--- src/rtl/digit_stream_sequencer.sv ---
// digit_stream_sequencer
//   Source end of the pixel-correlation interface feeding the digit
//   recogniser's max-correlation tracker. On start it walks the captured
//   image against each of NUM_REFS stored templates. It streams byte pairs
//   (current/reference) with temp=1 and inserts one temp=0 compare cycle
//   after every template, carrying that template's index. done pulses once
//   all templates have been compared.
//
// Ports
//   clock, reset          single clock; synchronous active-high reset
//   start                 begin a pass (sampled only while idle)
//   busy, done            pass in progress / one-cycle completion pulse
//   img_rd, img_addr      image RAM read port (address = pixel number)
//   img_data              image RAM data, valid one cycle after img_rd
//   ref_rd, ref_addr      template RAM read port (address = ref*PIXELS + pixel)
//   ref_data              template RAM data, valid one cycle after ref_rd
//   current, reference    registered pixel pair to the tracker
//   temp                  1 = accumulate beat, 0 = compare/clear cycle
//   index                 template number of the latest beat
module digit_stream_sequencer #(
   parameter int PIXELS   = 64,
   parameter int NUM_REFS = 10,
   parameter int IMG_AW   = 6,
   parameter int REF_AW   = 10
) (
   input  logic              clock,
   input  logic              reset,
   input  logic              start,
   output logic              busy,
   output logic              done,
   output logic              img_rd,
   output logic [IMG_AW-1:0] img_addr,
   input  logic [7:0]        img_data,
   output logic              ref_rd,
   output logic [REF_AW-1:0] ref_addr,
   input  logic [7:0]        ref_data,
   output logic [7:0]        current,
   output logic [7:0]        reference,
   output logic              temp,
   output logic [3:0]        index
);

   localparam logic [1:0] IDLE  = 2'd0;
   localparam logic [1:0] RUN   = 2'd1;
   localparam logic [1:0] GAP   = 2'd2;
   localparam logic [1:0] DRAIN = 2'd3;

   localparam logic [IMG_AW-1:0] LAST_PIX = IMG_AW'(PIXELS - 1);
   localparam logic [3:0]        LAST_REF = 4'(NUM_REFS - 1);
   localparam logic [REF_AW-1:0] PIX_STEP = REF_AW'(PIXELS);

   generate
      if (PIXELS < 2 || NUM_REFS < 1 || NUM_REFS > 16 ||
          (2 ** IMG_AW) < PIXELS || (2 ** REF_AW) < NUM_REFS * PIXELS) begin : g_param_check
         $error("digit_stream_sequencer: illegal parameter combination");
      end
   endgenerate

   logic [1:0]        state_q, state_d;
   logic [IMG_AW-1:0] pixel_q, pixel_d;
   logic [3:0]        ref_q, ref_d;
   // Running ref*PIXELS, kept incrementally so no multiplier is needed.
   logic [REF_AW-1:0] ref_base_q, ref_base_d;
   logic              v1_q, v1_d;         // a read was issued last cycle
   logic [3:0]        tag1_q, tag1_d;     // template number of that read
   logic [7:0]        current_q, current_d;
   logic [7:0]        reference_q, reference_d;
   logic              temp_q, temp_d;
   logic [3:0]        index_q, index_d;
   logic              done_q, done_d;
   logic              busy_q, busy_d;
   logic              issue;

   assign issue = (state_q == RUN);

   always_comb begin
      state_d    = state_q;
      pixel_d    = pixel_q;
      ref_d      = ref_q;
      ref_base_d = ref_base_q;
      done_d     = 1'b0;
      case (state_q)
         IDLE: begin
            if (start) begin
               state_d    = RUN;
               pixel_d    = '0;
               ref_d      = '0;
               ref_base_d = '0;
            end
         end
         RUN: begin
            if (pixel_q == LAST_PIX) begin
               pixel_d = '0;
               state_d = GAP;
            end else begin
               pixel_d = pixel_q + IMG_AW'(1);
            end
         end
         GAP: begin
            if (ref_q != LAST_REF) begin
               ref_d      = ref_q + 4'd1;
               ref_base_d = ref_base_q + PIX_STEP;
               state_d    = RUN;
            end else begin
               state_d = DRAIN;
            end
         end
         default: begin
            // Nothing left in flight and the final compare cycle is on the
            // outputs right now: pulse done next cycle.
            if (!v1_q && !temp_q) begin
               done_d  = 1'b1;
               state_d = IDLE;
            end
         end
      endcase
   end

   // Two-stage pipeline: RAM latency, then output register. The template
   // tag rides alongside so index always names the beat being presented.
   always_comb begin
      v1_d        = issue;
      tag1_d      = ref_q;
      temp_d      = v1_q;
      current_d   = current_q;
      reference_d = reference_q;
      index_d     = index_q;
      if (v1_q) begin
         current_d   = img_data;
         reference_d = ref_data;
         index_d     = tag1_q;
      end
      busy_d = (state_d != IDLE) || done_d;
   end

   always_ff @(posedge clock) begin
      if (reset) begin
         state_q     <= IDLE;
         pixel_q     <= '0;
         ref_q       <= '0;
         ref_base_q  <= '0;
         v1_q        <= 1'b0;
         tag1_q      <= '0;
         current_q   <= '0;
         reference_q <= '0;
         temp_q      <= 1'b0;
         index_q     <= '0;
         done_q      <= 1'b0;
         busy_q      <= 1'b0;
      end else begin
         state_q     <= state_d;
         pixel_q     <= pixel_d;
         ref_q       <= ref_d;
         ref_base_q  <= ref_base_d;
         v1_q        <= v1_d;
         tag1_q      <= tag1_d;
         current_q   <= current_d;
         reference_q <= reference_d;
         temp_q      <= temp_d;
         index_q     <= index_d;
         done_q      <= done_d;
         busy_q      <= busy_d;
      end
   end

   assign busy      = busy_q;
   assign done      = done_q;
   assign img_rd    = issue;
   assign ref_rd    = issue;
   assign img_addr  = pixel_q;
   assign ref_addr  = ref_base_q + REF_AW'(pixel_q);
   assign current   = current_q;
   assign reference = reference_q;
   assign temp      = temp_q;
   assign index     = index_q;

endmodule

--- config.mk ---
export PLATFORM = ihp-sg13g2
export DESIGN_NAME = digit_stream_sequencer
export DESIGN_NICKNAME = d
export VERILOG_FILES = /design/src/rtl/digit_stream_sequencer.sv
export SDC_FILE = /design/constraint.sdc
export NUM_CORES = 1
export LEC_CHECK = 0
export BUFFER_PORTS_ARGS = -buffer_cell sg13g2_buf_1
export CAP_MARGIN = 20
export CORE_MARGIN = 20
export CORE_UTILIZATION = 57
export CTS_BUF_LIST = sg13g2_buf_16
export CTS_CLUSTER_DIAMETER = 40
export CTS_CLUSTER_SIZE = 8
export DETAILED_ROUTE_END_ITERATION = 10
export HOLD_SLACK_MARGIN = 0.03
export PLACE_DENSITY = 0.95
export SETUP_SLACK_MARGIN = 0.15
export SYNTH_ARGS = -nofsm -noshare
export SYNTH_HDL_FRONTEND = slang
export SYNTH_SLANG_ARGS = --single-unit
--- constraint.sdc ---
create_clock -name clock -period 2.55 [get_ports clock]
set_input_delay 0.765 -clock clock [delete_from_list [all_inputs] [get_ports clock]]
set_output_delay 0.765 -clock clock [all_outputs]
set_load 0.005 [all_outputs]
# Word level (Yosys, flattened, before mapping)
# Index checks and enable logic that the tools add are counted.
# op_classes
addsub	4
n_mul	0
div	0
order_cmp	0
n_eq_ne	6
shifts	0
mux	16
n_bitwise	0
reduce_logical	11
# op_table
cell	n
$mux W10	2
$pmux W10 S2	1
$mux W6	2
$pmux W6 S2	1
$add A10 B6 Y10	1
$add A10 B7 Y10 const B	1
$mux W2	4
$mux W4	2
$pmux W4 S2	1
$add A6 B1 Y6 const B	1
$eq A6 B6 Y1 const B	1
$pmux W2 S3	1
$reduce_bool A2 Y1	3
$add A4 B1 Y4 const B	1
$ne A2 B2 Y1 const B	2
$ne A4 B4 Y1 const B	1
$reduce_and A3 Y1	1
$reduce_or A3 Y1	1
$eq A2 B1 Y1 const B	1
$eq A2 B2 Y1 const B	1
$logic_not A1 Y1	2
$logic_not A2 Y1	1
$mux W1	2
$reduce_and A2 Y1	1
2 further kinds	2
# totals
reg_bits	50
latchBits	0
mem_bits_rw	0
romBits	0
input_bits	19
out_inout_bits	41
word_cells	49
n_memories	0

# Logic depth before layout (Yosys ltp)
# Gate-level depths: netlist of run 1.
# logic_depth
depth_word	6
depth_mapped	6
ltp_nobuf	5

# Least setup slack after synthesis of run 1
# OpenSTA, ideal clock, no wires.
# synth_path
path_type	register to output
startpoint	reg state_q[0]
endpoint	out ref_rd
arrival_ps	447
t_required_ps	1785
path_slack_ps	1338
stages_incl_launch_ff	5
n_path_buf	2
cell_sequence	dfrbpq_1 -> buf_8 -> nand2b_2 -> inv_1 -> buf_1
# synth_via
elab_chain_len	1
# synth_rtl
element	line	rtl
start, declared	59	logic [1:0] state_q, state_d;
start signal, assigned	151	state_q <= state_d;
$eq A2 B1 Y1	74	assign issue = (state_q == RUN);
end, declared	34	output logic ref_rd,
# No other way between the ends.

# Final worst setup path of run 1
# layout_path
startpoint	reg state_q[1]
endpoint	out img_rd
# layout_via
elab_chain_len	1
# layout_rtl
element	line	rtl
$eq A2 B1 Y1	74	
end, declared	31	output logic img_rd,
# No other way between the ends.

==> summary.txt, run 1 <==
Worst hold path
  – Worst hold path class: reg -> reg
  – Hold path cells: 2
  – Hold Crit Endpoint: index[1]$_SDFFE_PP0P_
  – Worst hold start: tag1_q[1]$_SDFF_PP0_

Synthesis
  – Primary FF master, synth: dfrbpq_1
  – Synthesis Warnings: 1
  – Post-Synthesis Cells: between 200 and 250
  – Netlist cell types: 24
  – Syn avg cell area: around 17 µm²
  – Mapped Area: roughly 3800 µm²
  – Sequential share of the synthesized area: between 50% and 60%
  – #FFs+latches synth: 44

Floorplanning
  – Tapcell Cnt: 0
  – Top-Level Pins: 60
  – # rows: 20
  – Die height: about 120 µm
  – Die ar.: 14800 µm²
  – Area of the core: 6130 µm²
  – Starting Density: between 60% and 70%
  – Die Wd: between 100 and 150 µm

Critical path
  – Critical path depth in cells: 3
  – Worst EP arrival: 730 ps
  – Critical path required time: approximately 1800 ps
  – Crit path max fanout: 6
  – Crit path max-delay family: flip-flops
  – Crit path cell chain: nand2b_2, inv_1, buf_1
  – Startpoint types: flop
  – R2R Setup Slk: between 1000 and 1500 ps
  – Max incr delay on CP: ~230 ps
  – R2r startpoint: state_q[0]$_SDFF_PP0_
  – WP buf/inv: 2
  – Critical path origin: state_q[1]$_SDFF_PP0_
  – RR Endpoint: ref_base_q[6]$_SDFFE_PP0P_
  – Reg2reg path depth: 6
  – CP Class: reg -> out
  – Worst Setup End Kind: primary output
  – Crit path max-delay cell type: dfrbpq_1

GRT
  – Largest net degree at the start of global routing: 9
  – Vias in the first global route: approximately 1.7k
  – Grt total ovfl: 0
  – First-pass GRT wire length: approximately 12000 µm
  – Tot GR Track Use: roughly 7.3%
  – Initial antenna violation count: 0

Power and ir drop
  – Power, Total: 1.79 mW
  – Pleak: 111 nW
  – Sequential power share: a little over half
  – Peak VDD IR: about 2400 µV
  – Power per Cell Area: around 370 nW/µm²
  – Int Pwr: between 1.5 and 2 mW
  – Net Switching: approximately 0.28 mW
  – Clk network pwr share: between 40% and 50%
  – Switch share: between 10% and 20%
  – Combinational fraction of design power: 4.7%

Clocking
  – Setup repair bufs after CTS: 0
  – CTS resizes: 0
  – CTS Root Cell: buf_16
  – Clk buf depth: 2
  – Clock Sinks: 44
  – Hold Buf Count CTS: 0
  – CTS tree: done
  – Clk slew on worst S/H paths: around 20 ps
  – TritonCTS Buffers: 9
  – Worst-Skew Late Latency: 160 ps
  – H-tree levels: 3

Layout
  – Nets@finish: around 350
  – Final Cell Area: roughly 4800 µm²
  – Most frequent cells in the layout: 73 x buf_1, 44 x dfrbpq_1, 44 x tiehi
  – Storage element area: approximately 2200 µm²
  – Share of cells above drive strength 1: a little under 4%
  – Fill count: between 200 and 300
  – Core Util, Final: 78.8%
  – N_diodes: 0
  – Most common cell after layout, fill and taps aside: buf_1
  – Post-Layout Cell Count: around 330
  – Multi-input gate area: 1380 µm²
  – Area delta synth->final: 26.9%

STA
  – Hold Vio Cnt, Final: 0
  – Slew HR: roughly nine tenths
  – Max-fanout violation count: 0
  – Post-route setup TNS: 0 ps
  – Slew Viols, Final: 0
  – Final Cycle Share: slightly below 60%
  – Max Fclk: roughly 670 MHz
  – Unrepaired setup endpoints after global routing: false
  – Final setup viols: 0
  – Worst Max-Slew Pin Slew: 253 ps
  – Worst clock skew: around 4.8 ps
  – Min Clock Period, post-route: 1500 ps

Detailed routing
  – WL final: ~7400 µm
  – Detail Route Antenna Nets: 0
  – DRC Markers: 0
  – DR pass1 iterations: 4
  – Vias per std cell: ~5.3
  – DR vias: roughly 1.8k
  – Initial DRC count: 135
  – WL per Instance: 22.6 µm

Outcome
  – Status: finished clean

Placed design
  – Dpl cells: around 320
  – RePlAce Congestion: 0.521
  – DP HPWL: ~5400 µm
  – Port-buffer cells: just under 60
  – Placed inst area: about 4400 µm²

Job
  – Max-cap viol count: 0
state kept, by name (all words and copies together), names as in the netlist:
register / count
state_q: 2
img_addr: 6
index: 4
reference: 8
tag1_q: 4
temp_d: 1
temp: 1
busy: 1
current: 8
ref_base_q: 4
ref_q: 4
done: 1
layout make-up:
cell class	count	share of cell area [%]
Clock buffer	9	8.45
Clock inverter	4	0.451
Inverter	3	0.338
Multi-Input combinational cell	152	28.6
Sequential cell	44	44.6
Tie cell	44	6.61
Timing Repair Buffer	73	11.0
power by group through the flow:
stage	combinational, mW	sequential, mW	clock [mW]
floorplan	0.0613	0.975	0
global placement	0.0783	0.977	0
detailed placement	0.0807	0.978	0
CTS	0.0832	0.971	0.738
global route	0.0951	0.973	0.762
finish	0.0847	0.971	0.732
cells by family (layout without fill, tap and decap cells):
| logic type | after synthesis | in the layout | synth area share, % |
|---|---|---|---|
| flip-flops | 44 | 44 | 56.7 |
| multiplexers | 4 | 4 | 1.91 |
| AND/OR/NAND/NOR | 104 | 104 | 23.3 |
| AO/OA/AOI/OAI | 44 | 44 | 11.1 |
| buffers and inverters | 28 | 89 | 6.91 |
| other | 1 | 44 | 0.191 |
layer usage:
metal	vias up	GRT usage [%]	routed length (µm)
Metal1	931	-	-
Metal4	0	0.457	230
Metal3	45	9.19	2920
Metal2	775	21.2	4290
Metal5	-	0	0
worst reg2reg max path, stage by stage (launching register included):
cell and delay (ps):
dfrbpq_1 210, buf_1 170, inv_1 140, nand3_1 70
buf_1 180, nand3_1 150, a21oi_1 120
Yosys cell counts, types with 2 or more instances:
master | number | area share, %
buf_8 | 4 | 2.5
inv_1 | 3 | 0.43
mux2_1 | 4 | 1.9
nor2b_2 | 2 | 0.67
dfrbpq_1 | 44 | 57
nand3_1 | 16 | 3.8
o21ai_1 | 5 | 1.2
and2_1 | 3 | 0.72
buf_1 | 21 | 4.0
nand2_1 | 25 | 4.8
or2_1 | 2 | 0.48
a22oi_1 | 4 | 1.1
nand2b_1 | 24 | 5.7
nor2_1 | 17 | 3.2
nor3_1 | 2 | 0.48
nor2b_1 | 10 | 2.4
a21oi_1 | 32 | 7.6
worst max path at each step:
stage	to
final	img_rd
after CTS	img_rd
after floorplan	ref_rd
after global routing	img_rd
after detailed placement	ref_base_q[6]$_SDFFE_PP0P_
after global placement	reference[5]$_SDFFE_PP0P_
through the flow:
step	hold slack, ps	setup slack (ps)
floorplan	263	1340
global placement	266	1150
detailed placement	284	1110
CTS	283	1040
global route	290	961
finish	287	1050
Power figures use the tool's default switching activity.
==> run 2: changes to the inputs <==
--- a/config.mk
+++ b/config.mk
@@ -8,13 +8,13 @@
 export BUFFER_PORTS_ARGS = -buffer_cell sg13g2_buf_1
 export CAP_MARGIN = 20
 export CORE_MARGIN = 20
-export CORE_UTILIZATION = 57
+export CORE_UTILIZATION = 53
 export CTS_BUF_LIST = sg13g2_buf_16
 export CTS_CLUSTER_DIAMETER = 40
 export CTS_CLUSTER_SIZE = 8
 export DETAILED_ROUTE_END_ITERATION = 10
 export HOLD_SLACK_MARGIN = 0.03
-export PLACE_DENSITY = 0.95
+export PLACE_DENSITY = 0.93
 export SETUP_SLACK_MARGIN = 0.15
 export SYNTH_ARGS = -nofsm -noshare
 export SYNTH_HDL_FRONTEND = slang
==> constraint.sdc (replaced) <==
create_clock -name clock -period 1.45 [get_ports clock]
set_input_delay 0.435 -clock clock [delete_from_list [all_inputs] [get_ports clock]]
set_output_delay 0.435 -clock clock [all_outputs]
set_load 0.005 [all_outputs]
==> run 2 against run 1 <==
  * Worst setup slack got worse by 720 ps
  * Non-clock buffer count increased by 3
  * Global-route usage down 0.87 points
  * First-iteration DRC count up 7.4%
  * Hold slack lost 2.0 ps
  * Critical path depth unchanged
  * Wire length decreased by 6.7%
==> summary.txt, run 2 (synthesis results as in run 1) <==
Critical path
  – R2r startpoint: state_q[1]$_SDFF_PP0_
  – Crit path cell chain: nand2b_2, inv_1, buf_1
  – Max incr delay on CP: 210 ps (-20 ps)
  – Crit path max-delay family: flip-flops
  – R2R Setup Slk: 380 ps (-990 ps)
  – WP buf/inv: 2 (unchanged)
  – Startpoint types: flop
  – CP Class: reg -> out
  – Reg2reg path depth: 6 (unchanged)
  – RR Endpoint: ref_base_q[9]$_SDFFE_PP0P_
  – Crit path max-delay cell type: dfrbpq_1
  – Crit path max fanout: 5 (-1)
  – Critical path required time: 1020 ps (-770 ps)
  – Worst Setup End Kind: primary output
  – Worst EP arrival: 680 ps (-50 ps)

Floorplanning
  – # rows: 21 (+5.0%)
  – Area of the core: 6710 µm² (+9.3%)
  – Top-Level Pins: 60 (unchanged)
  – Starting Density: 56.7% (-5.3 points)
  – Die height: 125 µm (+2.5%)
  – Die Wd: 125 µm (+2.5%)
  – Tapcell Cnt: 0 (unchanged)
  – Die ar.: 15600 µm² (+5.0%)

Clocking
  – H-tree levels: 3 (unchanged)
  – CTS resizes: 0 (unchanged)
  – TritonCTS Buffers: 9 (unchanged)
  – CTS tree: done
  – Clk slew on worst S/H paths: 20 ps (about the same)
  – Setup repair bufs after CTS: 0 (unchanged)
  – Hold Buf Count CTS: 0 (unchanged)
  – Clk buf depth: 2 (unchanged)
  – Worst-Skew Late Latency: 160 ps (about the same)
  – CTS Root Cell: buf_16
  – Clock Sinks: 44 (unchanged)

STA
  – Slew Viols, Final: 0 (unchanged)
  – Max Fclk: 898 MHz
  – Final Cycle Share: slightly below 80%
  – Hold Vio Cnt, Final: 0 (unchanged)
  – Worst Max-Slew Pin Slew: 265 ps (+11.9 ps)
  – Worst clock skew: 1.70 ps (-3.10 ps)
  – Min Clock Period, post-route: between 1000 and 1500 ps
  – Max-fanout violation count: 0 (unchanged)
  – Final setup viols: 0 (unchanged)
  – Post-route setup TNS: 0 ps (unchanged)
  – Slew HR: 89.4% (-0.48 points)
  – Unrepaired setup endpoints after global routing: false

Layout
  – Storage element area: 2160 µm² (unchanged)
  – Most frequent cells in the layout: 75 x buf_1, 44 x dfrbpq_1, 44 x tiehi
  – Fill count: 288 (+13%)
  – Share of cells above drive strength 1: 4.22% (+0.27 points)
  – Nets@finish: 349 (+0.87%)
  – N_diodes: 0 (unchanged)
  – Multi-input gate area: 1380 µm² (unchanged)
  – Most common cell after layout, fill and taps aside: buf_1
  – Area delta synth->final: 27.6%
  – Final Cell Area: 4850 µm² (+0.49%)

Worst hold path
  – Worst hold start: tag1_q[2]$_SDFF_PP0_
  – Worst hold path class: reg -> reg
  – Hold Crit Endpoint: index[2]$_SDFFE_PP0P_
  – Hold path cells: 2 (unchanged)

GRT
  – Largest net degree at the start of global routing: 9 (unchanged)
  – First-pass GRT wire length: 11300 µm (-3.4%)
  – Tot GR Track Use: 6.44% (-0.87 points)
  – Initial antenna violation count: 0 (unchanged)
  – Grt total ovfl: 0 (unchanged)
  – Vias in the first global route: 1784 (+2.2%)

Detailed routing
  – WL per Instance: 20.9 µm (-7.6%)
  – DRC Markers: 0 (unchanged)
  – Metal3 wire len: 2970 µm (+1.7%)
  – Initial DRC count: 145 (+7.4%)
  – DR pass1 iterations: 4 (unchanged)
  – WL final: 6940 µm (-6.7%)
  – Metal4 wire len: 160 µm (-30%)
  – Detail Route Antenna Nets: 0 (unchanged)
  – DRT Metal2 WL: 3810 µm (-11%)
  – DR vias: 1728 (-1.3%)
  – Vias per std cell: 5.20 (-2.2%)

Job
  – Max-cap viol count: 0 (unchanged)

Power and ir drop
  – Peak VDD IR: 3480 µV (+42%)
  – Pleak: 146 nW (+31%)
  – Power per Cell Area: 645 nW/µm² (+74%)

Placed design
  – DP HPWL: 5340 µm (-0.92%)
  – Port-buffer cells: 59 (unchanged)
  – Placed inst area: 4420 µm² (+0.54%)
  – RePlAce Congestion: 0.540 (+3.6%)

Outcome
  – Status: finished clean
==> run 2: cell types whose count changed in the layout (fill, tap and decap cells not counted) <==
| cell | before | now |
|---|---|---|
| buf_2 | 0 | 1 |
| buf_1 | 73 | 75 |
==> run 2: area by class of cell <==
class / count / share of cell area, %
Sequential cell: 44 / 44.4
Multi-Input combinational cell: 152 / 28.4
Inverter: 3 / 0.336
Tie cell: 44 / 6.58
Clock buffer: 9 / 8.41
Clock inverter: 4 / 0.449
Timing Repair Buffer: 76 / 11.4
==> run 2: how the worst max path moves through the flow <==
stage / endpoint / from / depth (start not counted)
after floorplan: ref_rd / state_q[0]$_SDFF_PP0_ / 4
final: img_rd / state_q[1]$_SDFF_PP0_ / 3
after CTS: img_rd / state_q[1]$_SDFF_PP0_ / 3
after detailed placement: index[0]$_SDFFE_PP0P_ / reset / 4
after global routing: ref_q[3]$_SDFFE_PP0P_ / state_q[1]$_SDFF_PP0_ / 6
after global placement: reference[0]$_SDFFE_PP0P_ / reset / 4
==> run 2: report_power, final <==
| part | internal [mW] | switching, mW | total (mW) |
|---|---|---|---|
| Sequential | 1.69 | 0.0166 | 1.71 |
| Clock | 0.909 | 0.368 | 1.28 |
| Combinational | 0.0606 | 0.0882 | 0.149 |
==> run 2: through the flow <==
stage / std cells / setup slack, ps / total power, mW / hold WS, ps / util [%]
CTS: 332 / 324 / 3.15 / 279 / 72.4
global route: 332 / 257 / 3.22 / 293 / 72.4
finish: 332 / 336 / 3.13 / 286 / 72.4
detailed placement: 319 / 332 / 1.86 / 280 / 66.0
floorplan: 268 / 568 / 1.82 / 263 / -
global placement: 319 / 361 / 1.86 / 267 / 66.0
==> run 2: tightest hold or removal path, cell delays in order, from the launching register on <==
cell,delay [ps]
dfrbpq_1,160
nand2_1,40
a21oi_1,50
==> run 2: per-layer routing <==
| metal | global-route usage (%) | vias up | share of wire, % |
|---|---|---|---|
| Metal1 | - | 938 | - |
| Metal2 | 17.3 | 751 | 55 |
| Metal3 | 9.45 | 39 | 43 |
| Metal4 | 0 | 0 | 2.3 |
| Metal5 | 0 | - | 0 |
==> run 3: changes to the inputs <==
--- a/config.mk
+++ b/config.mk
@@ -8,13 +8,13 @@
 export BUFFER_PORTS_ARGS = -buffer_cell sg13g2_buf_1
 export CAP_MARGIN = 20
 export CORE_MARGIN = 20
-export CORE_UTILIZATION = 53
+export CORE_UTILIZATION = 48
 export CTS_BUF_LIST = sg13g2_buf_16
 export CTS_CLUSTER_DIAMETER = 40
 export CTS_CLUSTER_SIZE = 8
 export DETAILED_ROUTE_END_ITERATION = 10
 export HOLD_SLACK_MARGIN = 0.03
-export PLACE_DENSITY = 0.93
+export PLACE_DENSITY = 0.9
 export SETUP_SLACK_MARGIN = 0.15
 export SYNTH_ARGS = -nofsm -noshare
 export SYNTH_HDL_FRONTEND = slang
==> constraint.sdc (replaced) <==
create_clock -name clock -period 0.9 [get_ports clock]
set_input_delay 0.27 -clock clock [delete_from_list [all_inputs] [get_ports clock]]
set_output_delay 0.27 -clock clock [all_outputs]
set_load 0.005 [all_outputs]
==> run 3 against run 2 <==
  * Sequential power is 61% higher
  * Die area increased by 7.0%
  * Clock skew barely moved
  * Clock power increased by 63%
  * First-iteration DRC count down 2.8%
  * Register-to-register slack worse by 380 ps
  * Utilization rose by 0.52 points
  * Cell count increased by 9.6%
  * Critical path depth unchanged
  * Sequential share of layout area down 3.9 points
  * Flip-flop and latch count stayed put
==> summary.txt, run 3 (synthesis results as in run 1) <==
Outcome
  – Status: finished clean

Critical path
  – Startpoint types: flop
  – Critical path required time: 900 ps (-120 ps)
  – CP Class: reg -> reg
  – Crit path max fanout: 3 (-2)
  – Worst Setup End Kind: flop
  – Worst EP arrival: 900 ps (+220 ps)

STA
  – Worst setup margin: 1.33 ps (-335 ps)
  – Slew Viols, Final: 0 (unchanged)
  – Min Clock Period, post-route: 899 ps
  – Unrepaired setup endpoints after global routing: true
  – Max Fclk: 1110 MHz
  – Final setup viols: 0 (unchanged)
  – Max-fanout violation count: 0 (unchanged)
  – Worst clock skew: 1.72 ps (+0.0225 ps)
  – Slew HR: 93.3% (+3.9 points)
  – Hold Vio Cnt, Final: 0 (unchanged)
  – Worst Max-Slew Pin Slew: 167 ps (-97.9 ps)
  – Final Cycle Share: between 90% and 100%
  – Post-route setup TNS: 0 ps (unchanged)

Detailed routing
  – Metal4 wire len: 282 µm (+76%)
  – DR vias: 1931 (+12%)
  – Detail Route Antenna Nets: 0 (unchanged)
  – DR pass1 iterations: 4 (unchanged)
  – Metal3 wire len: 3250 µm (+9.6%)
  – Initial DRC count: 141 (-2.8%)
  – WL per Instance: 22.7 µm (+8.5%)
  – WL final: 8250 µm (+19%)
  – Vias per std cell: 5.30 (+1.9%)
  – DRC Markers: 0 (unchanged)
  – DRT Metal2 WL: 4720 µm (+24%)

Layout
  – Most frequent cells in the layout: 76 x buf_1, 44 x tiehi, 31 x dfrbpq_1
  – Core Util, Final: 72.9% (+0.52 points)
  – Area delta synth->final: 41.5%
  – Post-Layout Cell Count: 364 (+9.6%)
  – Share of cells above drive strength 1: 19.0% (+15 points)
  – N_diodes: 0 (unchanged)
  – Most common cell after layout, fill and taps aside: buf_1
  – Final Cell Area: 5380 µm² (+11%)
  – Nets@finish: 380 (+8.9%)

Power and ir drop
  – Pleak: 165 nW (+14%)
  – Power per Cell Area: 964 nW/µm² (+49%)
  – Peak VDD IR: 8840 µV (+150%)

GRT
  – Grt total ovfl: 0 (unchanged)
  – First-pass GRT wire length: 11900 µm (+5.3%)
  – Initial antenna violation count: 0 (unchanged)
  – Largest net degree at the start of global routing: 9 (unchanged)
  – Vias in the first global route: 1852 (+3.8%)
  – Tot GR Track Use: 6.58% (+0.14 points)

Clocking
  – Clock Sinks: 44 (unchanged)
  – CTS Root Cell: buf_16
  – TritonCTS Buffers: 9 (unchanged)
  – Worst-Skew Late Latency: 160 ps (about the same)
  – H-tree levels: 3 (unchanged)
  – Clk slew on worst S/H paths: 20 ps (about the same)
  – CTS tree: done
  – Clk buf depth: 2 (unchanged)

Floorplanning
  – Area of the core: 7380 µm² (+10%)
  – Die height: 129 µm (+3.4%)
  – Die ar.: 16600 µm² (+7.0%)
  – Die Wd: 129 µm (+3.4%)
  – Top-Level Pins: 60 (unchanged)
  – # rows: 22 (+4.8%)
  – Starting Density: 51.5% (-5.2 points)
  – Tapcell Cnt: 0 (unchanged)

Placed design
  – RePlAce Congestion: 0.495 (-8.3%)
  – Placed inst area: 4510 µm² (+1.9%)
  – Pre-CTS setup slack: -16.6 ps (-348 ps)
  – DP HPWL: 5690 µm (+6.5%)
  – Port-buffer cells: 59 (unchanged)
  – Dpl cells: 323 (+1.3%)

Job
  – Max-cap viol count: 0 (unchanged)

Worst hold path
  – Worst hold path class: reg -> reg
-- run 3: changes by cell type in the layout (fill, tap and decap cells not counted), sizes merged --
cell | before | now
buf | 85 | 116
inv | 7 | 8
-- run 3: stage by stage --
| stage | power [mW] | hold slack, ps |
|---|---|---|
| final | 5.19 | 278 |
| after detailed placement | 3.03 | 276 |
| after global routing | 5.32 | 282 |
| after CTS | 5.16 | 267 |
| after global placement | 3.01 | 271 |
| after floorplan | 2.94 | 263 |
-- run 3: power by group --
part           internal (mW)  total [mW]  switching [mW]
registers               2.73        2.76          0.0259
logic                  0.169       0.344           0.175
clock network           1.47        2.09           0.620
total                   4.37        5.19           0.821
-- run 3: per-layer routing --
metal | share of wire [%] | GRT usage, % | up-vias
Metal5 | 0 | 0 | -
Metal4 | 3.4 | 0.344 | 0
Metal3 | 39 | 9.03 | 65
Metal2 | 57 | 18.1 | 868
Metal1 | - | - | 998
-- run 3: repair_timing --
item	in CTS	in global routing
setup endpoints to repair	33	42
setup buffers	21	6
resized for setup	20	30
endpoints found under the hold margin	0	0
pin swaps	14	18
hold buffers	0	0
-- run 3: path summary, 6_finish.rpt --
path / start / end / slack, ps / cells after the start
worst min register to register: tag1_q[0]$_SDFF_PP0_ / index[0]$_SDFFE_PP0P_ / 280 / 2
worst min-delay path: tag1_q[0]$_SDFF_PP0_ / index[0]$_SDFFE_PP0P_ / 280 / 2
worst max-delay path: img_addr[2]$_SDFFE_PP0P_ / state_q[1]$_SDFF_PP0_ / 1 / 3
worst max register to register: img_addr[2]$_SDFFE_PP0P_ / state_q[1]$_SDFF_PP0_ / 1 / 3
-- run 3: critical path, cell delays in order (launching register included) --
cell and delay (ps):
dfrbpq_2 190, and3_2 180, nand4_1 170, a221oi_1 210
-- run 3: layout make-up --
cell class | count | area (µm²)
inverters | 3 | 27.2
repair buffers | 107 | 1000
clock inverters | 5 | 27.2
tie cells | 44 | 319
clock buffers | 9 | 408
fillers | 331 | 2000
flip-flops and latches | 44 | 2180
multi-input cells | 152 | 1420
